==> config.mk <==
export PLATFORM = ihp-sg13g2
export DESIGN_NAME = ysyx_24070016_lsu
export DESIGN_NICKNAME = d
export VERILOG_FILES = /design/src/rtl/ysyx_24070016_pkg.sv /design/src/rtl/ysyx_24070016_lsu_align.sv /design/src/rtl/ysyx_24070016_lsu.sv
export SDC_FILE = /design/constraint.sdc
export NUM_CORES = 1
export LEC_CHECK = 0
export BUFFER_PORTS_ARGS = -buffer_cell sg13g2_buf_2
export CORE_MARGIN = 22
export CORE_UTILIZATION = 50
export DETAILED_ROUTE_END_ITERATION = 16
export PLACE_DENSITY_LB_ADDON = 0.12
export RECOVER_POWER = 25
export SLEW_MARGIN = 40
export SYNTH_ARGS = -nofsm -noshare
export SYNTH_HDL_FRONTEND = slang
export SYNTH_HIERARCHICAL = 1
export SYNTH_SLANG_ARGS = --single-unit
export TNS_END_PERCENT = 30
==> constraint.sdc <==
create_clock -name clk -period 3.1 [get_ports clk]
set_clock_uncertainty 0.15 [all_clocks]
set_input_delay 0.155 -clock clk [delete_from_list [all_inputs] [get_ports clk]]
set_output_delay 0.155 -clock clk [all_outputs]
set_load 0.01 [all_outputs]
==> src/rtl/ysyx_24070016_pkg.sv <==
// Shared definitions for the load/store unit: access-size encodings, the
// controller state enum and the byte-lane offset helper.
package ysyx_24070016_pkg;

    localparam logic [1:0] SIZE_BYTE = 2'b00;
    localparam logic [1:0] SIZE_HALF = 2'b01;
    localparam logic [1:0] SIZE_WORD = 2'b10;

    typedef enum logic [1:0] {
        LSU_IDLE = 2'b00,
        LSU_REQ  = 2'b01,
        LSU_WAIT = 2'b10,
        LSU_DONE = 2'b11
    } lsu_state_t;

    // Byte lane an access starts on; misaligned low bits are truncated.
    function automatic logic [1:0] lane_offset(input logic [1:0] size, input logic [1:0] addr_lo);
        logic [1:0] off;
        case (size)
            SIZE_BYTE: off = addr_lo;
            SIZE_HALF: off = {addr_lo[1], 1'b0};
            default:   off = 2'b00;
        endcase
        return off;
    endfunction

endpackage

==> src/rtl/ysyx_24070016_lsu_align.sv <==
// Combinational lane steering: store byte mask, store data shift and
// load data extraction with sign/zero extension.
module ysyx_24070016_lsu_align
    import ysyx_24070016_pkg::*;
(
    input  logic [1:0]  addr_lo,
    input  logic [1:0]  size,
    input  logic        is_store,
    input  logic        is_unsigned,
    input  logic [31:0] store_data,
    input  logic [31:0] rdata,
    output logic [3:0]  wmask,
    output logic [31:0] wdata,
    output logic [31:0] load_data
);

    logic [1:0]  off;
    logic [4:0]  shamt;
    logic [31:0] rdata_sh;

    assign off      = lane_offset(size, addr_lo);
    assign shamt    = {off, 3'b000};
    assign wdata    = store_data << shamt;
    assign rdata_sh = rdata >> shamt;

    // Byte enables for stores; loads never enable any lane.
    always_comb begin
        wmask = 4'b0000;
        if (is_store) begin
            case (size)
                SIZE_BYTE: wmask = 4'b0001 << off;
                SIZE_HALF: wmask = 4'b0011 << off;
                default:   wmask = 4'b1111;
            endcase
        end
    end

    // Truncate the shifted read data to the access size and extend it.
    always_comb begin
        load_data = rdata_sh;
        case (size)
            SIZE_BYTE: load_data = is_unsigned ? {24'h0, rdata_sh[7:0]}
                                               : {{24{rdata_sh[7]}}, rdata_sh[7:0]};
            SIZE_HALF: load_data = is_unsigned ? {16'h0, rdata_sh[15:0]}
                                               : {{16{rdata_sh[15]}}, rdata_sh[15:0]};
            default:   load_data = rdata_sh;
        endcase
    end

endmodule

==> src/rtl/ysyx_24070016_lsu.sv <==
// Load/store unit between EXU and WBU. One operation in flight at a time:
// IDLE accepts, REQ issues the memory request, WAIT collects load data,
// DONE presents the writeback result.
// Optional feature: define YSYX_24070016_LSU_MISALIGN_CHK_EN to flag
// misaligned half/word accesses instead of issuing them.
//
// Handshakes (in_*, out_*, dreq_*): a transfer happens on a rising edge
// where valid and ready are both 1; once valid is raised it stays high and
// its payload stays constant until that transfer.
module ysyx_24070016_lsu
    import ysyx_24070016_pkg::*;
(
    input  logic        clk,
    input  logic        rst_n,
    input  logic        in_valid,
    output logic        in_ready,
    input  logic [31:0] exu_result,
    input  logic [31:0] exu_src2,
    input  logic        mem_ren,
    input  logic        mem_wen,
    input  logic [1:0]  mem_size,
    input  logic        mem_unsigned,
    output logic        out_valid,
    input  logic        out_ready,
    output logic [31:0] wb_data,
    output logic        dreq_valid,
    input  logic        dreq_ready,
    output logic [31:0] dreq_addr,
    output logic        dreq_we,
    output logic [31:0] dreq_wdata,
    output logic [3:0]  dreq_wmask,
    input  logic        drsp_valid,
    input  logic [31:0] drsp_rdata,
    output logic        lsu_misalign,
    output logic [1:0]  dbg_state
);

    lsu_state_t  state_q, state_d;
    logic [31:0] addr_q;
    logic [31:0] src2_q;
    logic        wen_q;
    logic [1:0]  size_q;
    logic        uns_q;
    logic [31:0] load_data;
    logic        accept;
    logic        mem_op;

    assign accept    = (state_q == LSU_IDLE) && in_valid;
    assign mem_op    = mem_ren | mem_wen;
    assign dbg_state = state_q;

    assign dreq_addr = {addr_q[31:2], 2'b00};
    assign dreq_we   = wen_q;

`ifdef YSYX_24070016_LSU_MISALIGN_CHK_EN
    logic mis_in;
    logic misalign_q;

    assign mis_in = mem_op &&
                    (((mem_size == SIZE_HALF) && exu_result[0]) ||
                     (mem_size[1] && (exu_result[1:0] != 2'b00)));
    assign lsu_misalign = misalign_q;

    // Misalign flag is captured with the operation and held through DONE.
    always_ff @(posedge clk or negedge rst_n) begin
        if (!rst_n) begin
            misalign_q <= 1'b0;
        end else if (accept) begin
            misalign_q <= mis_in;
        end
    end
`else
    assign lsu_misalign = 1'b0;
`endif

    ysyx_24070016_lsu_align u_align (
        .addr_lo     (addr_q[1:0]),
        .size        (size_q),
        .is_store    (wen_q),
        .is_unsigned (uns_q),
        .store_data  (src2_q),
        .rdata       (drsp_rdata),
        .wmask       (dreq_wmask),
        .wdata       (dreq_wdata),
        .load_data   (load_data)
    );

    // State register.
    always_ff @(posedge clk or negedge rst_n) begin
        if (!rst_n) begin
            state_q <= LSU_IDLE;
        end else begin
            state_q <= state_d;
        end
    end

    // Next-state and handshake outputs.
    always_comb begin
        state_d    = state_q;
        in_ready   = 1'b0;
        dreq_valid = 1'b0;
        out_valid  = 1'b0;
        case (state_q)
            LSU_IDLE: begin
                in_ready = 1'b1;
                if (in_valid) begin
                    if (!mem_op) begin
                        state_d = LSU_DONE;
                    end
`ifdef YSYX_24070016_LSU_MISALIGN_CHK_EN
                    else if (mis_in) begin
                        state_d = LSU_DONE;
                    end
`endif
                    else begin
                        state_d = LSU_REQ;
                    end
                end
            end
            LSU_REQ: begin
                dreq_valid = 1'b1;
                if (dreq_ready) begin
                    state_d = wen_q ? LSU_DONE : LSU_WAIT;
                end
            end
            LSU_WAIT: begin
                if (drsp_valid) begin
                    state_d = LSU_DONE;
                end
            end
            LSU_DONE: begin
                out_valid = 1'b1;
                if (out_ready) begin
                    state_d = LSU_IDLE;
                end
            end
            default: state_d = LSU_IDLE;
        endcase
    end

    // Operation capture and writeback data register.
    always_ff @(posedge clk or negedge rst_n) begin
        if (!rst_n) begin
            addr_q  <= 32'h0;
            src2_q  <= 32'h0;
            wen_q   <= 1'b0;
            size_q  <= 2'b00;
            uns_q   <= 1'b0;
            wb_data <= 32'h0;
        end else if (accept) begin
            addr_q  <= exu_result;
            src2_q  <= exu_src2;
            wen_q   <= mem_wen;
            size_q  <= mem_size;
            uns_q   <= mem_unsigned;
            wb_data <= mem_op ? 32'h0 : exu_result;
        end else if ((state_q == LSU_REQ) && dreq_ready && wen_q) begin
            wb_data <= 32'h0;
        end else if ((state_q == LSU_WAIT) && drsp_valid) begin
            wb_data <= load_data;
        end
    end

endmodule
==> ihp-sg13g2_excerpts/config.mk <==
# Excerpt of ihp-sg13g2/config.mk
# The design's config.mk overrides what is set with ?=.
export DONT_USE_CELLS += \
sg13g2_lgcp_1 \
sg13g2_sighold \
sg13g2_slgcp_1 \
sg13g2_dfrbp_2
export IO_PLACER_V ?= Metal2
export IO_PLACER_H ?= Metal3
export CORE_MARGIN ?= 17.5
export PLACE_DENSITY ?= 0.65
export MIN_ROUTING_LAYER    ?= Metal2
export MAX_ROUTING_LAYER    ?= Metal5
==> ihp-sg13g2_excerpts/tech.lef <==
# Excerpt of ihp-sg13g2/lef/sg13g2_tech.lef
LAYER Metal2
  TYPE ROUTING ;
  DIRECTION VERTICAL ;
  PITCH 0.48 ;
  WIDTH 0.20 ;
END Metal2
LAYER Metal3
  TYPE ROUTING ;
  DIRECTION HORIZONTAL ;
  PITCH 0.42 ;
  WIDTH 0.20 ;
END Metal3
LAYER Metal4
  TYPE ROUTING ;
  DIRECTION VERTICAL ;
  PITCH 0.48 ;
  WIDTH 0.20 ;
END Metal4
LAYER Metal5
  TYPE ROUTING ;
  DIRECTION HORIZONTAL ;
  PITCH 0.42 ;
  WIDTH 0.20 ;
END Metal5
# Excerpt of ihp-sg13g2/lef/sg13g2_stdcell.lef
SITE CoreSite
  CLASS CORE ;
  SIZE 0.48 BY 3.78 ;
END CoreSite
==> ihp-sg13g2_excerpts/setRC.tcl <==
# Excerpt of ihp-sg13g2/setRC.tcl
# kohm/um and pF/um, for estimates until the routed wires are extracted.
set_layer_rc -layer Metal2 -resistance 2.53519E-03 -capacitance 1.69121E-04
set_layer_rc -layer Metal3 -resistance 1.54329E-03 -capacitance 1.82832E-04
set_layer_rc -layer Metal4 -resistance 6.31424E-04 -capacitance 1.66454E-04
set_layer_rc -layer Metal5 -resistance 6.84051E-04 -capacitance 8.57431E-05
set_wire_rc -signal -resistance 2.07259E-03 -capacitance 1.73072E-04
set_wire_rc -clock -resistance 2.48603E-03 -capacitance 1.44812E-04
==> ihp-sg13g2_excerpts/cells.lib <==
/* Parts of the Liberty data used for synthesis and timing (excerpt, values as in the source).
   Cells: for some kinds of gate, the type with the most total area after synthesis of run 1. Some
   cells of the worst setup path after layout of run 1 are included. Some of that path's arcs have
   their delay table, with only the index points near the path's slews and loads. Further tables are
   examples, with their first few index points only. Everything else is left out. */
/* ihp-sg13g2/lib/sg13g2_stdcell_typ_1p20V_25C.lib */
library (sg13g2_stdcell_typ_1p20V_25C) {
  delay_model : table_lookup;
  capacitive_load_unit (1,pf);
  leakage_power_unit : "1pW";
  time_unit : "1ns";
  voltage_unit : "1V";
  input_threshold_pct_fall : 50;
  input_threshold_pct_rise : 50;
  nom_temperature : 25;
  nom_voltage : 1.2;
  output_threshold_pct_fall : 50;
  output_threshold_pct_rise : 50;
  slew_lower_threshold_pct_fall : 20;
  slew_lower_threshold_pct_rise : 20;
  slew_upper_threshold_pct_fall : 80;
  slew_upper_threshold_pct_rise : 80;
  operating_conditions (sg13g2_stdcell_typ_1p20V_25C) {
    process : 1;
    temperature : 25;
    voltage : 1.2;
  }
  power_lut_template (POWER_7x7ds1) {
    variable_1 : input_transition_time;
    variable_2 : total_output_net_capacitance;
  }
  lu_table_template (TIMING_DELAY_7x7ds1) {
    variable_1 : input_net_transition;
    variable_2 : total_output_net_capacitance;
  }
  power_lut_template (passive_POWER_7x1ds1) {
    variable_1 : input_transition_time;
  }
  cell (sg13g2_a21oi_1) {
    area : 9.072;
    pin (Y) {
      direction : "output";
      function : "!((A1*A2)+B1)";
      max_capacitance : 0.3;
      timing () {
        related_pin : "A1";
        timing_sense : negative_unate;
        timing_type : combinational;
        cell_rise (TIMING_DELAY_7x7ds1) {
          index_1 ("0.0186, 0.0966");
          index_2 ("0.001, 0.0234, 0.039");
          values ( \
            "0.0469102, 0.178703, 0.268736", \
            "0.0726478, 0.211162, 0.301619" \
          );
        }
      }
    }
    pin (A1) {
      direction : "input";
      capacitance : 0.00301392;
    }
    pin (A2) {
      direction : "input";
      capacitance : 0.00304949;
    }
    pin (B1) {
      direction : "input";
      capacitance : 0.00287829;
    }
  }
  cell (sg13g2_a22oi_1) {
    area : 10.8486;
    cell_leakage_power : 138.865;
    pin (Y) {
      direction : "output";
      function : "!((A1*A2)+(B1*B2))";
      max_capacitance : 0.3;
    }
    pin (A1) {
      direction : "input";
      capacitance : 0.00310361;
    }
    pin (A2) {
      direction : "input";
      capacitance : 0.00309569;
    }
    pin (B1) {
      direction : "input";
      capacitance : 0.00303787;
    }
    pin (B2) {
      direction : "input";
      capacitance : 0.00301539;
    }
  }
  cell (sg13g2_buf_2) {
    area : 9.072;
    pin (X) {
      direction : "output";
      function : "A";
      max_capacitance : 0.6;
      timing () {
        related_pin : "A";
        timing_sense : positive_unate;
        timing_type : combinational;
        cell_rise (TIMING_DELAY_7x7ds1) {
          index_1 ("0.0186, 0.0966, 0.174");
          index_2 ("0.001, 0.0468, 0.078");
          values ( \
            "0.0560683, 0.126202, 0.169967", \
            "0.0935084, 0.164723, 0.20844", \
            "0.117733, 0.190429, 0.234213" \
          );
        }
      }
    }
    pin (A) {
      direction : "input";
      capacitance : 0.00261926;
    }
  }
  cell (sg13g2_dfrbpq_1) {
    area : 48.9888;
    cell_leakage_power : 510.516;
    pin (Q) {
      direction : "output";
      function : "IQ";
      max_capacitance : 0.3;
      timing () {
        related_pin : "CLK";
        timing_sense : non_unate;
        timing_type : rising_edge;
        cell_rise (TIMING_DELAY_7x7ds1) {
          index_1 ("0.0186, 0.0966");
          index_2 ("0.001, 0.0234");
          values ( \
            "0.156312, 0.221556", \
            "0.193883, 0.259702" \
          );
        }
      }
    }
    pin (CLK) {
      direction : "input";
      capacitance : 0.00276968;
      internal_power () {
        rise_power (passive_POWER_7x1ds1) {
          index_1 ("0.0186, 0.0966");
          values ( \
            "0.0110468, 0.0106605" \
          );
        }
      }
    }
    pin (D) {
      direction : "input";
      capacitance : 0.00141962;
    }
    pin (RESET_B) {
      direction : "input";
      capacitance : 0.00508666;
    }
    ff (IQ,IQN) {
      clear : "RESET_B'";
      clocked_on : "CLK";
      next_state : "D";
    }
  }
  cell (sg13g2_mux2_1) {
    area : 18.144;
    cell_leakage_power : 246.339;
    pin (X) {
      direction : "output";
      function : "(!S*A0)+(S*A1)";
      max_capacitance : 0.3;
      internal_power () {
        related_pin : "S";
        rise_power (POWER_7x7ds1) {
          index_1 ("0.0186, 0.0966");
          index_2 ("0.001, 0.0234, 0.039");
          values ( \
            "0.00907677, 0.00945737, 0.00948487", \
            "0.00898543, 0.00934673, 0.00940513" \
          );
        }
      }
    }
    pin (A0) {
      direction : "input";
      capacitance : 0.00278055;
    }
    pin (A1) {
      direction : "input";
      capacitance : 0.00288461;
    }
    pin (S) {
      direction : "input";
      capacitance : 0.00505031;
    }
  }
  cell (sg13g2_nand2_1) {
    area : 7.2576;
    cell_leakage_power : 81.2456;
    pin (Y) {
      direction : "output";
      function : "!(A*B)";
      max_capacitance : 0.3;
      timing () {
        related_pin : "B";
        timing_sense : negative_unate;
        timing_type : combinational;
        cell_fall (TIMING_DELAY_7x7ds1) {
          index_1 ("0.0186, 0.0966, 0.174");
          index_2 ("0.001, 0.0234");
          values ( \
            "0.0350609, 0.128175", \
            "0.0596944, 0.16506", \
            "0.0739712, 0.196359" \
          );
        }
      }
    }
    pin (A) {
      direction : "input";
      capacitance : 0.00288593;
    }
    pin (B) {
      direction : "input";
      capacitance : 0.00297812;
    }
  }
  cell (sg13g2_nand2b_1) {
    area : 9.072;
    pin (Y) {
      direction : "output";
      function : "!(!A_N*B)";
      max_capacitance : 0.3;
      timing () {
        related_pin : "B";
        timing_sense : negative_unate;
        timing_type : combinational;
        cell_fall (TIMING_DELAY_7x7ds1) {
          index_1 ("0.0186, 0.0966");
          index_2 ("0.0234, 0.039, 0.0648");
          values ( \
            "0.132506, 0.196462, 0.302053", \
            "0.167966, 0.232847, 0.338875" \
          );
        }
      }
    }
    pin (A_N) {
      direction : "input";
      capacitance : 0.00224218;
    }
    pin (B) {
      direction : "input";
      capacitance : 0.00302537;
    }
  }
  cell (sg13g2_nor2_2) {
    area : 10.8864;
    pin (Y) {
      direction : "output";
      function : "!(A+B)";
      max_capacitance : 0.3;
      timing () {
        related_pin : "B";
        timing_sense : negative_unate;
        timing_type : combinational;
        cell_rise (TIMING_DELAY_7x7ds1) {
          index_1 ("0.0966, 0.174, 0.3294");
          index_2 ("0.001, 0.0234");
          values ( \
            "0.0515849, 0.133242", \
            "0.062146, 0.161613", \
            "0.0767924, 0.204997" \
          );
        }
      }
    }
    pin (A) {
      direction : "input";
      capacitance : 0.00580332;
    }
    pin (B) {
      direction : "input";
      capacitance : 0.00560432;
    }
  }
  cell (sg13g2_o21ai_1) {
    area : 9.072;
    cell_leakage_power : 126.64;
    pin (Y) {
      direction : "output";
      function : "!((A1+A2)*B1)";
      max_capacitance : 0.3;
    }
    pin (A1) {
      direction : "input";
      capacitance : 0.00337155;
    }
    pin (A2) {
      direction : "input";
      capacitance : 0.0033406;
    }
    pin (B1) {
      direction : "input";
      capacitance : 0.00320963;
    }
  }
}
Yosys cells after proc, flatten, opt, wreduce, memory -nomap -nowiden
Index checks and enable logic that the tools add are counted.
Widths: inputs -> output; s select.
{"block": "classes", "n_mux": 20, "n_reduce_logical": 8, "shift": 4, "n_eq_ne": 8, "bitwise": 1}
{"op": "$mux 32", "n": 6}
{"op": "$pmux 32 s2", "n": 1}
{"op": "$shl 32x5->32", "n": 1}
{"op": "$shr 32x5->32", "n": 1}
{"op": "$mux 2", "n": 5}
{"op": "$ne 2x2->1 const B", "n": 4}
{"op": "$pmux 2 s4", "n": 1}
{"op": "$pmux 4 s2", "n": 1}
{"op": "$eq 2x1->1 const B", "n": 2}
{"op": "$eq 2x2->1 const B", "n": 2}
{"op": "$logic_and 1x1->1", "n": 4}
{"op": "$logic_not 2->1", "n": 2}
{"op": "$mux 1", "n": 4}
{"op": "$mux 4", "n": 1}
{"op": "$pmux 2 s2", "n": 1}
{"op": "$reduce_and 4->1", "n": 1}
{"op": "$shl 1x2->4 const A", "n": 1}
{"op": "$shl 2x2->4 const A", "n": 1}
{"op": "$reduce_bool 3->1", "n": 1}
{"op": "$or 1x1->1", "n": 1}
{"block": "word_totals", "out_inout_bits": 107, "register_bits": 102, "wordCells": 48, "inputBits": 107}

Longest topological paths before layout
Gate-level depths: netlist of run 1.
{"block": "depth", "ltp_word": 8, "ltp_mapped": 9, "mapped_depth_nobuf": 6}

Modules after synthesis
The synthesis of run 1 kept the hierarchy.
{"module": "ysyx_24070016_lsu", "cells_each": 376, "instances": 1, "seq_area_each_um2": 4996.9, "area_per_inst_um2": 7993.0}
{"module": "ysyx_24070016_lsu_align", "cells_each": 232, "instances": 1, "seq_area_each_um2": 0.0, "area_per_inst_um2": 2314.9}

Worst setup path before layout of run 1
No wires, ideal clock.
{"block": "synth_path", "path_kind": "register -> register", "startpoint": "register addr_q[1]", "endpoint": "register wb_data[15]", "period_less_slack_ps": 1300, "setup_slack_ps": 1800, "required_time_ps": 2824, "path_stages_with_launch": 10, "arrival_time_ps": 1024, "setup_time_ps": 126, "path_buffers": 3, "cell_sequence": "dfrbpq_1 > buf_8 > mux2_1 > and3_1 > o21ai_1 > buf_4 > buf_8 > nand3_1 > o21ai_1 > a22oi_1"}
{"block": "synth_via", "elab_chain_cells": 7, "word_cells_on_any_way": 8, "cone_classes": "shift: 1; mux: 7"}
{"item": "start, declared", "line": "ysyx_24070016_lsu.sv:39", "text": "logic [31:0] addr_q;"}
{"item": "start signal, assigned", "line": "ysyx_24070016_lsu.sv:151", "text": "addr_q <= exu_result;"}
{"item": "$pmux 2 s2 *", "line": "ysyx_24070016_pkg.sv:19", "text": "case (size)"}
{"item": "$shr 32x5->32 *", "line": "ysyx_24070016_lsu_align.sv:24", "text": "assign rdata_sh = rdata >> shamt;"}
{"item": "$mux 32 (on tied branches)", "line": "ysyx_24070016_lsu_align.sv:44, ysyx_24070016_lsu_align.sv:42"}
{"item": "$pmux 32 s2 *", "line": "ysyx_24070016_lsu_align.sv:41", "text": "case (size)"}
{"item": "net load_data[15]", "line": "ysyx_24070016_lsu.sv:44", "text": "logic [31:0] load_data;"}
{"item": "$mux 32 *", "line": "ysyx_24070016_lsu.sv:159", "text": "end else if ((state_q == LSU_WAIT) && drsp_valid) begin"}
{"item": "$mux 32 *", "line": "ysyx_24070016_lsu.sv:157", "text": "end else if ((state_q == LSU_REQ) && dreq_ready && wen_q) begin"}
{"item": "$mux 32 *", "line": "ysyx_24070016_lsu.sv:150", "text": "end else if (accept) begin"}
{"item": "end signal, assigned", "line": "ysyx_24070016_lsu.sv:156", "text": "wb_data <= mem_op ? 32'h0 : exu_result;"}
{"item": "end signal, assigned", "line": "ysyx_24070016_lsu.sv:160", "text": "wb_data <= load_data;"}
{"item": "end, declared", "line": "ysyx_24070016_lsu.sv:25", "text": "output logic [31:0] wb_data,"}
Mark *: on every way through the listed nets, which the timed path passes. The rest lies on a longest branch. The select of a mux whose other input is x is not followed.
A chain may end at the register's enable or synchronous reset.

Worst setup path after layout of run 1
{"block": "layout_path", "startpoint": "register addr_q[0]", "endpoint": "output port dreq_wdata[14]"}
{"block": "layout_via", "elab_chain_cells": 2}
{"item": "$pmux 2 s2", "line": "ysyx_24070016_pkg.sv:19"}
{"item": "$shl 32x5->32", "line": "ysyx_24070016_lsu_align.sv:23", "text": "assign wdata = store_data << shamt;"}
{"item": "end, declared", "line": "ysyx_24070016_lsu.sv:30", "text": "output logic [31:0] dreq_wdata,"}
Every way passes these cells.

The excerpt's cells in the synthesized netlist of run 1
{"lib_cell": "dfrbpq_1", "n": 102, "total_area_um2": 4996.9}
{"lib_cell": "mux2_1", "n": 98, "total_area_um2": 1778.1}
{"lib_cell": "nand2_1", "n": 90, "total_area_um2": 653.2}
{"lib_cell": "o21ai_1", "n": 56, "total_area_um2": 508.0}
{"lib_cell": "a22oi_1", "n": 41, "total_area_um2": 444.8}
{"lib_cell": "a21oi_1", "n": 35, "total_area_um2": 317.5}
{"lib_cell": "buf_2", "n": 19, "total_area_um2": 172.4}
{"lib_cell": "nand2b_1", "n": 9, "total_area_um2": 81.6}
{"lib_cell": "nor2_2", "n": 2, "total_area_um2": 21.8}
{"lib_cell": "types not in the excerpt (16)", "n": 156, "total_area_um2": 1333.6}
{"lib_cell": "all cells", "n": 608, "total_area_um2": 10307.9}

Slew, load and delay along the final worst setup path of run 1
Loads are pin plus wire capacitance. Wire resistance can move a delay away from a plain table lookup.
{"block": "layout_launch", "path_kind": "register -> output", "launch_clock_arrival_ns": 0.2916}
{"lib_cell": "dfrbpq_1", "pins": "CLK to Q", "edges": "rise to rise", "wire_delay_in_ns": 0.0000, "input_slew_ns": 0.0288, "fanout": 5, "load_pF": 0.0216, "cell_delay_ns": 0.2213}
{"lib_cell": "nand2b_1", "pins": "B to Y", "edges": "rise to fall", "wire_delay_in_ns": 0.0002, "input_slew_ns": 0.0949, "fanout": 8, "load_pF": 0.0550, "cell_delay_ns": 0.2969}
{"lib_cell": "nor2_2", "pins": "B to Y", "edges": "fall to rise", "wire_delay_in_ns": 0.0008, "input_slew_ns": 0.3174, "fanout": 3, "load_pF": 0.0143, "cell_delay_ns": 0.1502}
{"lib_cell": "buf_1", "pins": "A to X", "edges": "rise to rise", "wire_delay_in_ns": 0.0002, "input_slew_ns": 0.1246, "fanout": 8, "load_pF": 0.0332, "cell_delay_ns": 0.1841}
{"lib_cell": "buf_1", "pins": "A to X", "edges": "rise to rise", "wire_delay_in_ns": 0.0002, "input_slew_ns": 0.1411, "fanout": 6, "load_pF": 0.0256, "cell_delay_ns": 0.1676}
{"lib_cell": "buf_1", "pins": "A to X", "edges": "rise to rise", "wire_delay_in_ns": 0.0003, "input_slew_ns": 0.1109, "fanout": 8, "load_pF": 0.0340, "cell_delay_ns": 0.1827}
{"lib_cell": "nand2_1", "pins": "B to Y", "edges": "rise to fall", "wire_delay_in_ns": 0.0003, "input_slew_ns": 0.1443, "fanout": 1, "load_pF": 0.0039, "cell_delay_ns": 0.0834}
{"lib_cell": "a21oi_1", "pins": "A1 to Y", "edges": "fall to rise", "wire_delay_in_ns": 0.0000, "input_slew_ns": 0.0478, "fanout": 1, "load_pF": 0.0049, "cell_delay_ns": 0.0800}
{"lib_cell": "buf_2", "pins": "A to X", "edges": "rise to rise", "wire_delay_in_ns": 0.0000, "input_slew_ns": 0.0805, "fanout": 1, "load_pF": 0.0148, "cell_delay_ns": 0.1070}
{"block": "layout_capture", "arrival_time_ns": 1.7674, "required_time_ns": 2.7950, "setup_slack_ns": 1.0276}

==> metrics.yaml, run 1 <==
die:
  fp.coreArea_um2: 20000
  dieArea_um2: 35200
  dieHeight_um: 188
  start_util_pct: 51.5
  tap_cells: 0
  ios: 214
  die_w_um: 188
  fp-row-count: 37
yosys:
  syn_area_per_cell_um2: 17.0
  yosysUniqueCellTypes: 25
  ys_ff_latch: 102
  ys_seq_area_share_pct: 48.5
  ys_warn_count: 4
  netlist_area_um2: 10300
  synth_flop_cell: "dfrbpq_1"
  netlist_instances: 608
final_layout:
  final_area_um2: 13900
  nFillCells: 925
  layout_commonest_cell: "buf_2"
  mostFrequentLayoutCells: "buf_2, buf_1, dfrbpq_1, mux2_1, nand2_1"
  syn2layout_area_growth_pct: 34.8
  fin_nets: 1013
  drive_above_1_share_pct: 19.8
  antenna_cells: 0
placement:
  portBuffers: 210
  placed_area_um2: 12000
  place_hpwl_um: 21700
  routabilityCongestion: 0.616
outcome:
  status: "finished, violations left"
  failed_checks: "fanout limit"
setup_path:
  end_kind: "output pin"
  cp_top_family: "buffers and inverters"
  critPathMostFrequentCell: "buf_1"
  path_class: "reg -> out"
  path_cells: "nand2b_1, nor2_2, buf_1, buf_1, buf_1, nand2_1, a21oi_1, buf_2"
  worstPathMaxFanout: 8
  crit_buf_inv: 4
  cp-start-kind: "flop"
  max_stage_delay_ns: 0.30
  worstPathArrival_ns: 1.77
  worst_path_max_delay_cell: "nand2b_1"
  required_ns: 2.79
global_routing:
  antenna_found_initial: 0
  first_global_vias: 5578
  grt_overflow: 0
  grt_max_degree: 17
  grt_pass1_wl_um: 41300
  track_usage_pct: 10.4
power_and_ir_drop:
  power_density_nw_per_um2: 486
  pwr-share-clk_pct: 17.4
  internal_power_w: 0.00475
  peakVddDrop_v: 0.00838
  p_sw_w: 0.00200
  p_comb_share_pct: 38.5
  p_leak_nw: 503
  power_frac_seq_pct: 44.1
  switching_share_pct: 29.6
drt:
  wl_metal3_um: 12300
  detail_route.wl_per_cell_um: 30.1
  post-route-drc-count: 0
  wl_metal2_um: 14400
  top_layer: "Metal4"
  vias_per_cell: 5.80
  drt-initial-drc-count: 264
  wl_metal4_um: 751
  ant_nets: 0
  routed_wl_um: 27500
  vias: 5300
  drtPass1Iterations: 4
clocking:
  clock_latency_ns: 0.29
  post_cts_resized: 0
  cts_buffers: 17
  cts_max_path_buffers: 2
  tritoncts: "done"
  clkSlewWorstSetupHoldPaths_ns: 0.03
  clkSinkCount: 102
  htree_num_levels: 4
  cts-root-buf: "buf_8"
sta:
  final-setup-viol-count: 0
  max_slew_margin_pct: 83.5
  slew_violations: 0
  rsz0062_at_grt: "false"
  drv_fanout: 1
  hold_viol: 0
  tightest_slew_ns: 0.414
  finalSetupTns_ns: 0
  post-route-min-period_ns: 2.07
  fin_crit_sh_pct: 66.9
  clock.fmax_ghz: 0.483
hold_path:
  hold_path_class: "in -> reg"
flow_run:
  max_cap_viol_count: 0
[Yosys cell counts (2+ instances only)]
| cell type | count | share of area, % |
|---|---|---|
| a21oi_1 | 35 | 3.1 |
| a22oi_1 | 41 | 4.3 |
| and2_1 | 12 | 1.1 |
| and3_1 | 3 | 0.37 |
| buf_1 | 46 | 3.2 |
| buf_2 | 19 | 1.7 |
| buf_4 | 7 | 0.99 |
| buf_8 | 7 | 1.6 |
| dfrbpq_1 | 102 | 48 |
| inv_1 | 45 | 2.4 |
| mux2_1 | 98 | 17 |
| nand2_1 | 90 | 6.3 |
| nand2_2 | 2 | 0.21 |
| nand2b_1 | 9 | 0.79 |
| nand3_1 | 11 | 0.97 |
| nand3b_1 | 2 | 0.25 |
| nor2_1 | 4 | 0.28 |
| nor2_2 | 2 | 0.21 |
| nor2b_1 | 12 | 1.1 |
| o21ai_1 | 56 | 4.9 |
[power groups by stage]
| stage | Clock [W] | Combinational (W) | Sequential, W |
|---|---|---|---|
| 2_1_floorplan | 0 | 0.00168 | 0.00296 |
| 3_5_place_dp | 0 | 0.00258 | 0.00300 |
| 4_1_cts | 0.00119 | 0.00266 | 0.00299 |
| 6_report | 0.00117 | 0.00260 | 0.00298 |
| 5_1_grt | 0.00125 | 0.00285 | 0.00304 |
| 3_3_place_gp | 0 | 0.00254 | 0.00298 |
[metal layers]
| metal | global-route usage (%) | vias up |
|---|---|---|
| Metal2 | 25.6 | 2480 |
| Metal5 | 0 | - |
| Metal1 | - | 2708 |
| Metal4 | 0.340 | 0 |
| Metal3 | 16.6 | 112 |
[metrics by stage]
stage | total power, W | cells | hold WS, ns | setup slack [ns] | util [%]
final | 0.00675 | 914 | 0.0799 | 1.03 | 69.5
after detailed placement | 0.00557 | 813 | 0.139 | 1.21 | 59.9
after global routing | 0.00713 | 914 | 0.0724 | 0.847 | 69.5
after CTS | 0.00685 | 914 | 0.0571 | 1.03 | 69.9
after global placement | 0.00552 | 813 | 0.136 | 1.33 | 59.9
after floorplan | 0.00464 | 610 | 0.102 | 1.80 | -
[cells by family after synthesis]
kind of cell | share of synthesized area (%)
AOI/OAI and AO/OA | 12.6
buffers and inverters | 9.87
DFF | 48.5
muxes | 17.3
other | 0.0704
and+or+nand+nor | 11.7
[path summary, 6_finish.rpt]
path,slack [ns],endpoint,startpoint,cells past startpoint
max reg2reg,1.14,wb_data[9],dbg_state[1],8
min,0.08,wb_data[11],drsp_rdata[11],5
min reg2reg,0.15,wb_data[24],wb_data[24],2
min in group asynchronous,0.36,addr_q[30],rst_n,2
max in group asynchronous,1.65,addr_q[14],rst_n,5
max,1.03,dreq_wdata[14],addr_q[0],8
[repair_timing]
action,CTS,global route
setup buffers,0,0
endpoints found under the hold margin,103,0
hold buffers,74,0
[cell type report]
type	instances	area, µm²	share of cell area [%]
clock buffers	17	749	5.39
multi-input cells	381	4290	30.8
repair buffers	356	3540	25.5
inverters	45	245	1.76
flip-flops and latches	102	5000	36.0
clock inverters	10	54.4	0.392
tie cells	3	21.8	0.157
[state kept, by name (all words and copies together) (netlist names)]
name / cells
dreq_we: 1
wb_data: 32
uns_q: 1
size_q: 2
dbg_state: 2
src2_q: 32
addr_q: 32
[worst register-to-register path, delay by kind of cell, from the launching register on]
family | cells | stage delay (ns)
buf+inv | 4 | 0.74
compound gates | 2 | 0.39
flops | 1 | 0.19
simple gates | 2 | 0.35
(Power assumes the default switching activity.)
==> run 2, diff against run 1 <==
--- a/config.mk
+++ b/config.mk
@@ -7,7 +7,7 @@
 export LEC_CHECK = 0
 export BUFFER_PORTS_ARGS = -buffer_cell sg13g2_buf_2
 export CORE_MARGIN = 22
-export CORE_UTILIZATION = 50
+export CORE_UTILIZATION = 47
 export DETAILED_ROUTE_END_ITERATION = 16
 export PLACE_DENSITY_LB_ADDON = 0.12
 export RECOVER_POWER = 25
==> constraint.sdc (replaced) <==
create_clock -name clk -period 1.8 [get_ports clk]
set_clock_uncertainty 0.15 [all_clocks]
set_input_delay 0.09 -clock clk [delete_from_list [all_inputs] [get_ports clk]]
set_output_delay 0.09 -clock clk [all_outputs]
set_load 0.01 [all_outputs]
==> metrics.yaml, run 2 (same netlist as run 1, synthesis figures left out) <==
outcome:
  status: "finished, violations left"
  failed_checks: "fanout limit"
power_and_ir_drop:
  p_leak_nw: 593
  power_density_nw_per_um2: 827
  peakVddDrop_v: 0.0257
sta:
  final-setup-viol-count: 0
  slew_violations: 0
  post-route-min-period_ns: 1.67
  finalSetupTns_ns: 0
  hold_viol: 0
  fin_crit_sh_pct: 93.0
  drv_fanout: 1
  rsz0062_at_grt: "false"
  finalHoldWorstSlack_ns: 0.0136
  tightest_slew_ns: 0.268
  max_slew_margin_pct: 89.3
  clock.fmax_ghz: 0.597
clocking:
  clock_latency_ns: 0.30
  clkSlewWorstSetupHoldPaths_ns: 0.03
  clkSinkCount: 102
  cts-root-buf: "buf_8"
  cts_max_path_buffers: 2
  htree_num_levels: 4
  cts_buffers: 17
  tritoncts: "done"
die:
  ios: 214
  start_util_pct: 47.3
  dieHeight_um: 192
  tap_cells: 0
  die_w_um: 192
  fp-row-count: 39
  fp.coreArea_um2: 21800
  dieArea_um2: 36900
final_layout:
  fin_nets: 1042
  largestRegisters: "addr_q x32, src2_q x32, wb_data x32"
  final_util_pct: 65.2
  layout_commonest_cell: "buf_2"
  syn2layout_area_growth_pct: 37.9
  antenna_cells: 0
  mostFrequentLayoutCells: "buf_2, buf_1, dfrbpq_1, mux2_1, nand2_1"
  drive_above_1_share_pct: 19.9
  final_cells: 943
drt:
  routed_wl_um: 28500
  detail_route.wl_per_cell_um: 30.2
  drt-initial-drc-count: 336
  drtPass1Iterations: 5
  ant_nets: 0
  vias: 5483
  post-route-drc-count: 0
  vias_per_cell: 5.81
setup_path:
  worstPathMaxFanout: 8
  path_cells: "nor2b_2, nand2_2, buf_1, buf_1, nand2_1, a21oi_1, buf_2"
  crit_buf_inv: 3
  cp-start-kind: "flop"
  cp_top_family: "buffers and inverters"
  max_stage_delay_ns: 0.23
  critPathMostFrequentCell: "buf_1"
  worstPathArrival_ns: 1.43
  worst_path_max_delay_cell: "dfrbpq_1"
  path_class: "reg -> out"
  end_kind: "output pin"
  required_ns: 1.56
hold_path:
  hold_path_class: "in -> reg"
placement:
  place_hpwl_um: 22700
  dp.cells: 832
  routabilityCongestion: 0.597
  portBuffers: 210
global_routing:
  grt_overflow: 0
  track_usage_pct: 10.3
  first_global_vias: 5812
  antenna_found_initial: 0
  grt_max_degree: 17
  grt_pass1_wl_um: 42500
flow_run:
  max_cap_viol_count: 0
run 2: cell types whose count changed in the layout (fill, tap and decap cells not counted):
| cell | before | now |
|---|---|---|
| buf_1 | 123 | 139 |
| buf_4 | 0 | 3 |
| dlygate4sd3_1 | 74 | 81 |
| nor2b_1 | 12 | 11 |
| nor2b_2 | 1 | 2 |
| buf_8 | 1 | 2 |
| buf_2 | 159 | 161 |
run 2: final cells by class:
type                    count  area (µm²)
clock buffers              17         749
multi-input cells         381        4290
tie cells                   3        21.8
clock inverters            10        54.4
fillers                  1088        7580
inverters                  45         245
flip-flops and latches    102        5000
repair buffers            385        3860
run 2: path summary, 6_finish.rpt:
| path | startpoint | endpoint | slack, ns | cells after the start |
|---|---|---|---|---|
| setup reg to reg | dbg_state[0] | wb_data[11] | 0.25 | 7 |
| hold / removal | drsp_rdata[8] | wb_data[8] | 0.01 | 5 |
| max in group asynchronous | rst_n | src2_q[23] | 0.60 | 4 |
| setup / recovery | addr_q[0] | dreq_wdata[13] | 0.13 | 7 |
| min in group asynchronous | rst_n | addr_q[28] | 0.36 | 2 |
| hold reg to reg | wb_data[29] | wb_data[29] | 0.15 | 2 |
run 2: worst reg2reg max path, delay by kind of cell (launching register included):
family | cells | stage delay, ns
buf+inv | 3 | 0.56
flops | 1 | 0.26
simple gates | 1 | 0.11
compound gates | 3 | 0.33
run 2: metal layers:
metal   GRT usage [%]  part of all wire, %  wire length (µm)
Metal4          0.318                  2.9               816
Metal5              0                 0.20                56
Metal2           25.4                   51             14600
Metal3           16.6                   46             13000
run 2: power breakdown:
group	internal [W]	total (W)	switching, W
Sequential	0.00467	0.00516	0.000489
Clock	0.00135	0.00202	0.000676
Combinational	0.00223	0.00458	0.00235
run 2: timing repair:
| action | in CTS | in global routing |
|---|---|---|
| resized for setup | 1 | 0 |
| hold buffers | 81 | 0 |
| hold endpoints to repair | 104 | 0 |
| setup endpoints to repair | 2 | 19 |
| pin swaps | 0 | 1 |
| setup buffers | 0 | 3 |
run 2: per-stage QoR:
stage	setup slack [ns]	instance area (µm²)	total power (W)
CTS	0.120	14300	0.0119
global placement	0.218	12200	0.00960
detailed placement	0.125	12200	0.00972
finish	0.126	14200	0.0118
global route	0.00983	14200	0.0124
floorplan	0.500	10300	0.00798
==> run 3, diff against run 2 <==
--- a/config.mk
+++ b/config.mk
@@ -5,9 +5,10 @@
 export SDC_FILE = /design/constraint.sdc
 export NUM_CORES = 1
 export LEC_CHECK = 0
+export ABC_AREA = 1
 export BUFFER_PORTS_ARGS = -buffer_cell sg13g2_buf_2
 export CORE_MARGIN = 22
-export CORE_UTILIZATION = 47
+export CORE_UTILIZATION = 48
 export DETAILED_ROUTE_END_ITERATION = 16
 export PLACE_DENSITY_LB_ADDON = 0.12
 export RECOVER_POWER = 25
==> metrics.yaml, run 3 <==
drt:
  detail_route.wl_per_cell_um: 27.5
  drt-initial-drc-count: 438
  drtPass1Iterations: 5
  post-route-drc-count: 0
  vias: 6019
  ant_nets: 0
  vias_per_cell: 5.60
  routed_wl_um: 29600
flow_run:
  max_cap_viol_count: 0
yosys:
  syn_area_per_cell_um2: 14.3
  yosysUniqueCellTypes: 25
  synth_flop_cell: "dfrbpq_1"
  synth.most_common_cell: "nand2_1"
  netlist_instances: 757
  ys_warn_count: 4
  netlist_area_um2: 10800
  synth_area_leaders: "dfrbpq_1, nand2_1, nor2_1, mux2_1, o21ai_1"
  ys_top_cells_by_count: "nand2_1, dfrbpq_1, nor2_1"
  yosysTopAreaCell: "dfrbpq_1"
  synth_top_area_share_pct: 46.2
  ys_ff_latch: 102
  ys_seq_area_share_pct: 46.2
sta:
  hold_viol: 0
  max_slew_margin_pct: 89.7
  fin_crit_sh_pct: 95.1
  tightest_slew_ns: 0.258
  drv_fanout: 1
  clock.fmax_ghz: 0.584
  rsz0062_at_grt: "true"
  finalSetupTns_ns: 0
  post-route-min-period_ns: 1.71
  final-setup-viol-count: 0
  slew_violations: 0
final_layout:
  fin_nets: 1174
  syn2layout_area_growth_pct: 34.4
  largestRegisters: "addr_q x32, src2_q x32, wb_data x32"
  layout_commonest_cell: "buf_2"
  final_area_um2: 14500
  nFillCells: 1133
  final_cells: 1075
  final_util_pct: 65.8
  mostFrequentLayoutCells: "buf_2, nand2_1, buf_1, nor2_1, dfrbpq_1"
  drive_above_1_share_pct: 20.9
  antenna_cells: 0
die:
  fp-row-count: 39
  tap_cells: 0
  dieArea_um2: 37700
  start_util_pct: 49.0
  die_w_um: 194
  fp.coreArea_um2: 22100
  ios: 214
  dieHeight_um: 194
global_routing:
  antenna_found_initial: 0
  first_global_vias: 6343
  grt_max_degree: 17
  grt_pass1_wl_um: 44100
  grt_overflow: 0
  track_usage_pct: 10.6
setup_path:
  worstPathMaxFanout: 8
  r2r.worst_path.cells: 11
  path_class: "reg -> out"
  required_ns: 1.56
  end_kind: "output pin"
  worstPathArrival_ns: 1.47
  cp-start-kind: "flop"
power_and_ir_drop:
  internal_power_w: 0.00814
  power_w: 0.0118
  switching_share_pct: 31.1
  pwr-share-clk_pct: 17.1
  p_sw_w: 0.00368
  peakVddDrop_v: 0.0214
  p_leak_nw: 581
  power_density_nw_per_um2: 813
  p_comb_share_pct: 39.9
  power_frac_seq_pct: 43.0
placement:
  place_hpwl_um: 23700
  routabilityCongestion: 0.601
  dp.cells: 971
  placed_area_um2: 12600
  portBuffers: 210
hold_path:
  hold_path_class: "in -> reg"
  hold_depth: 4
clocking:
  cts-root-buf: "buf_8"
  tritoncts: "done"
  clkSlewWorstSetupHoldPaths_ns: 0.03
  clkSinkCount: 102
  cts_buffers: 17
  clock_latency_ns: 0.30
  htree_num_levels: 4
  cts_max_path_buffers: 2
outcome:
  status: "finished, violations left"
  failed_checks: "fanout limit"
run 3: changes by cell type after synthesis, moves of 13 or more:
| cell | delta |
|---|---|
| inv_1 | +24 |
| nand2b_1 | +42 |
| nor2_1 | +98 |
| nand2_1 | +26 |
| mux2_1 | -60 |
| a22oi_1 | -32 |
| nor3_1 | +13 |
| nand3_1 | +37 |
run 3: cells by family (layout without fill, tap and decap cells):
family                 after synthesis  count (layout)  synth area share, %
DFF                                102             102                 46.2
AOI/OAI and AO/OA                  119             119                 10.7
other                                1               3               0.0671
muxes                               38              38                 6.37
and+or+nand+nor                    344             344                 25.4
buffers and inverters              153             469                 11.2
run 3: power by group through the flow:
stage          clock network, W  registers, W  logic, W
3_3_place_gp                  0       0.00508   0.00456
3_5_place_dp                  0       0.00511   0.00463
6_report                0.00202       0.00508   0.00471
5_1_grt                 0.00213       0.00517   0.00524
4_1_cts                 0.00206       0.00509   0.00477
2_1_floorplan                 0       0.00505   0.00296
run 3: layout make-up:
class | count | area (µm²) | share of cell area, %
timing repair buffer | 369 | 3710 | 25.5
clock buffer | 17 | 749 | 5.16
inverter | 73 | 408 | 2.81
clock inverter | 10 | 54.4 | 0.375
tie | 3 | 21.8 | 0.150
multi-input combinational | 501 | 4600 | 31.6
sequential | 102 | 5000 | 34.4
run 3: worst paths after layout:
| kind | from | end | slack [ns] |
|---|---|---|---|
| max | size_q[1] | dreq_wdata[29] | 0.09 |
| min in group asynchronous | rst_n | wb_data[6] | 0.33 |
| min | in_valid | addr_q[0] | 0.05 |
| min reg2reg | addr_q[12] | addr_q[12] | 0.14 |
| max reg2reg | size_q[1] | wb_data[28] | 0.14 |
| max in group asynchronous | rst_n | addr_q[7] | 0.60 |
run 3: per-layer routing:
layer	up-vias	routed length (µm)	global-route usage [%]	share of wire, %
Metal3	165	13200	16.6	45
Metal4	2	1340	0.640	4.5
Metal1	3097	-	-	-
Metal5	-	9	0	0.030
Metal2	2755	15000	26.2	51
run 3: worst max-delay path, stage by stage (launching register included):
cell and delay [ns]:
dfrbpq_1 0.22, nor2_2 0.11, nand2_2 0.12, buf_4 0.12, buf_4 0.09, buf_2 0.11, nand2_1 0.04, o21ai_1 0.08
o21ai_1 0.16, buf_2 0.13
run 3: repair_timing:
action	CTS	global route
pin swaps	1	2
gates resized for setup	4	12
endpoints found under the setup margin	17	19
hold endpoints to repair	104	0
setup buffers	1	3
hold buffers	73	0
run 3: stage by stage:
stage               setup WS [ns]  hold slack, ns
CTS                        0.0135          0.0177
finish                     0.0887          0.0488
floorplan                   0.521          0.0370
global route              -0.0328          0.0448
detailed placement          0.167           0.131
global placement            0.236           0.128
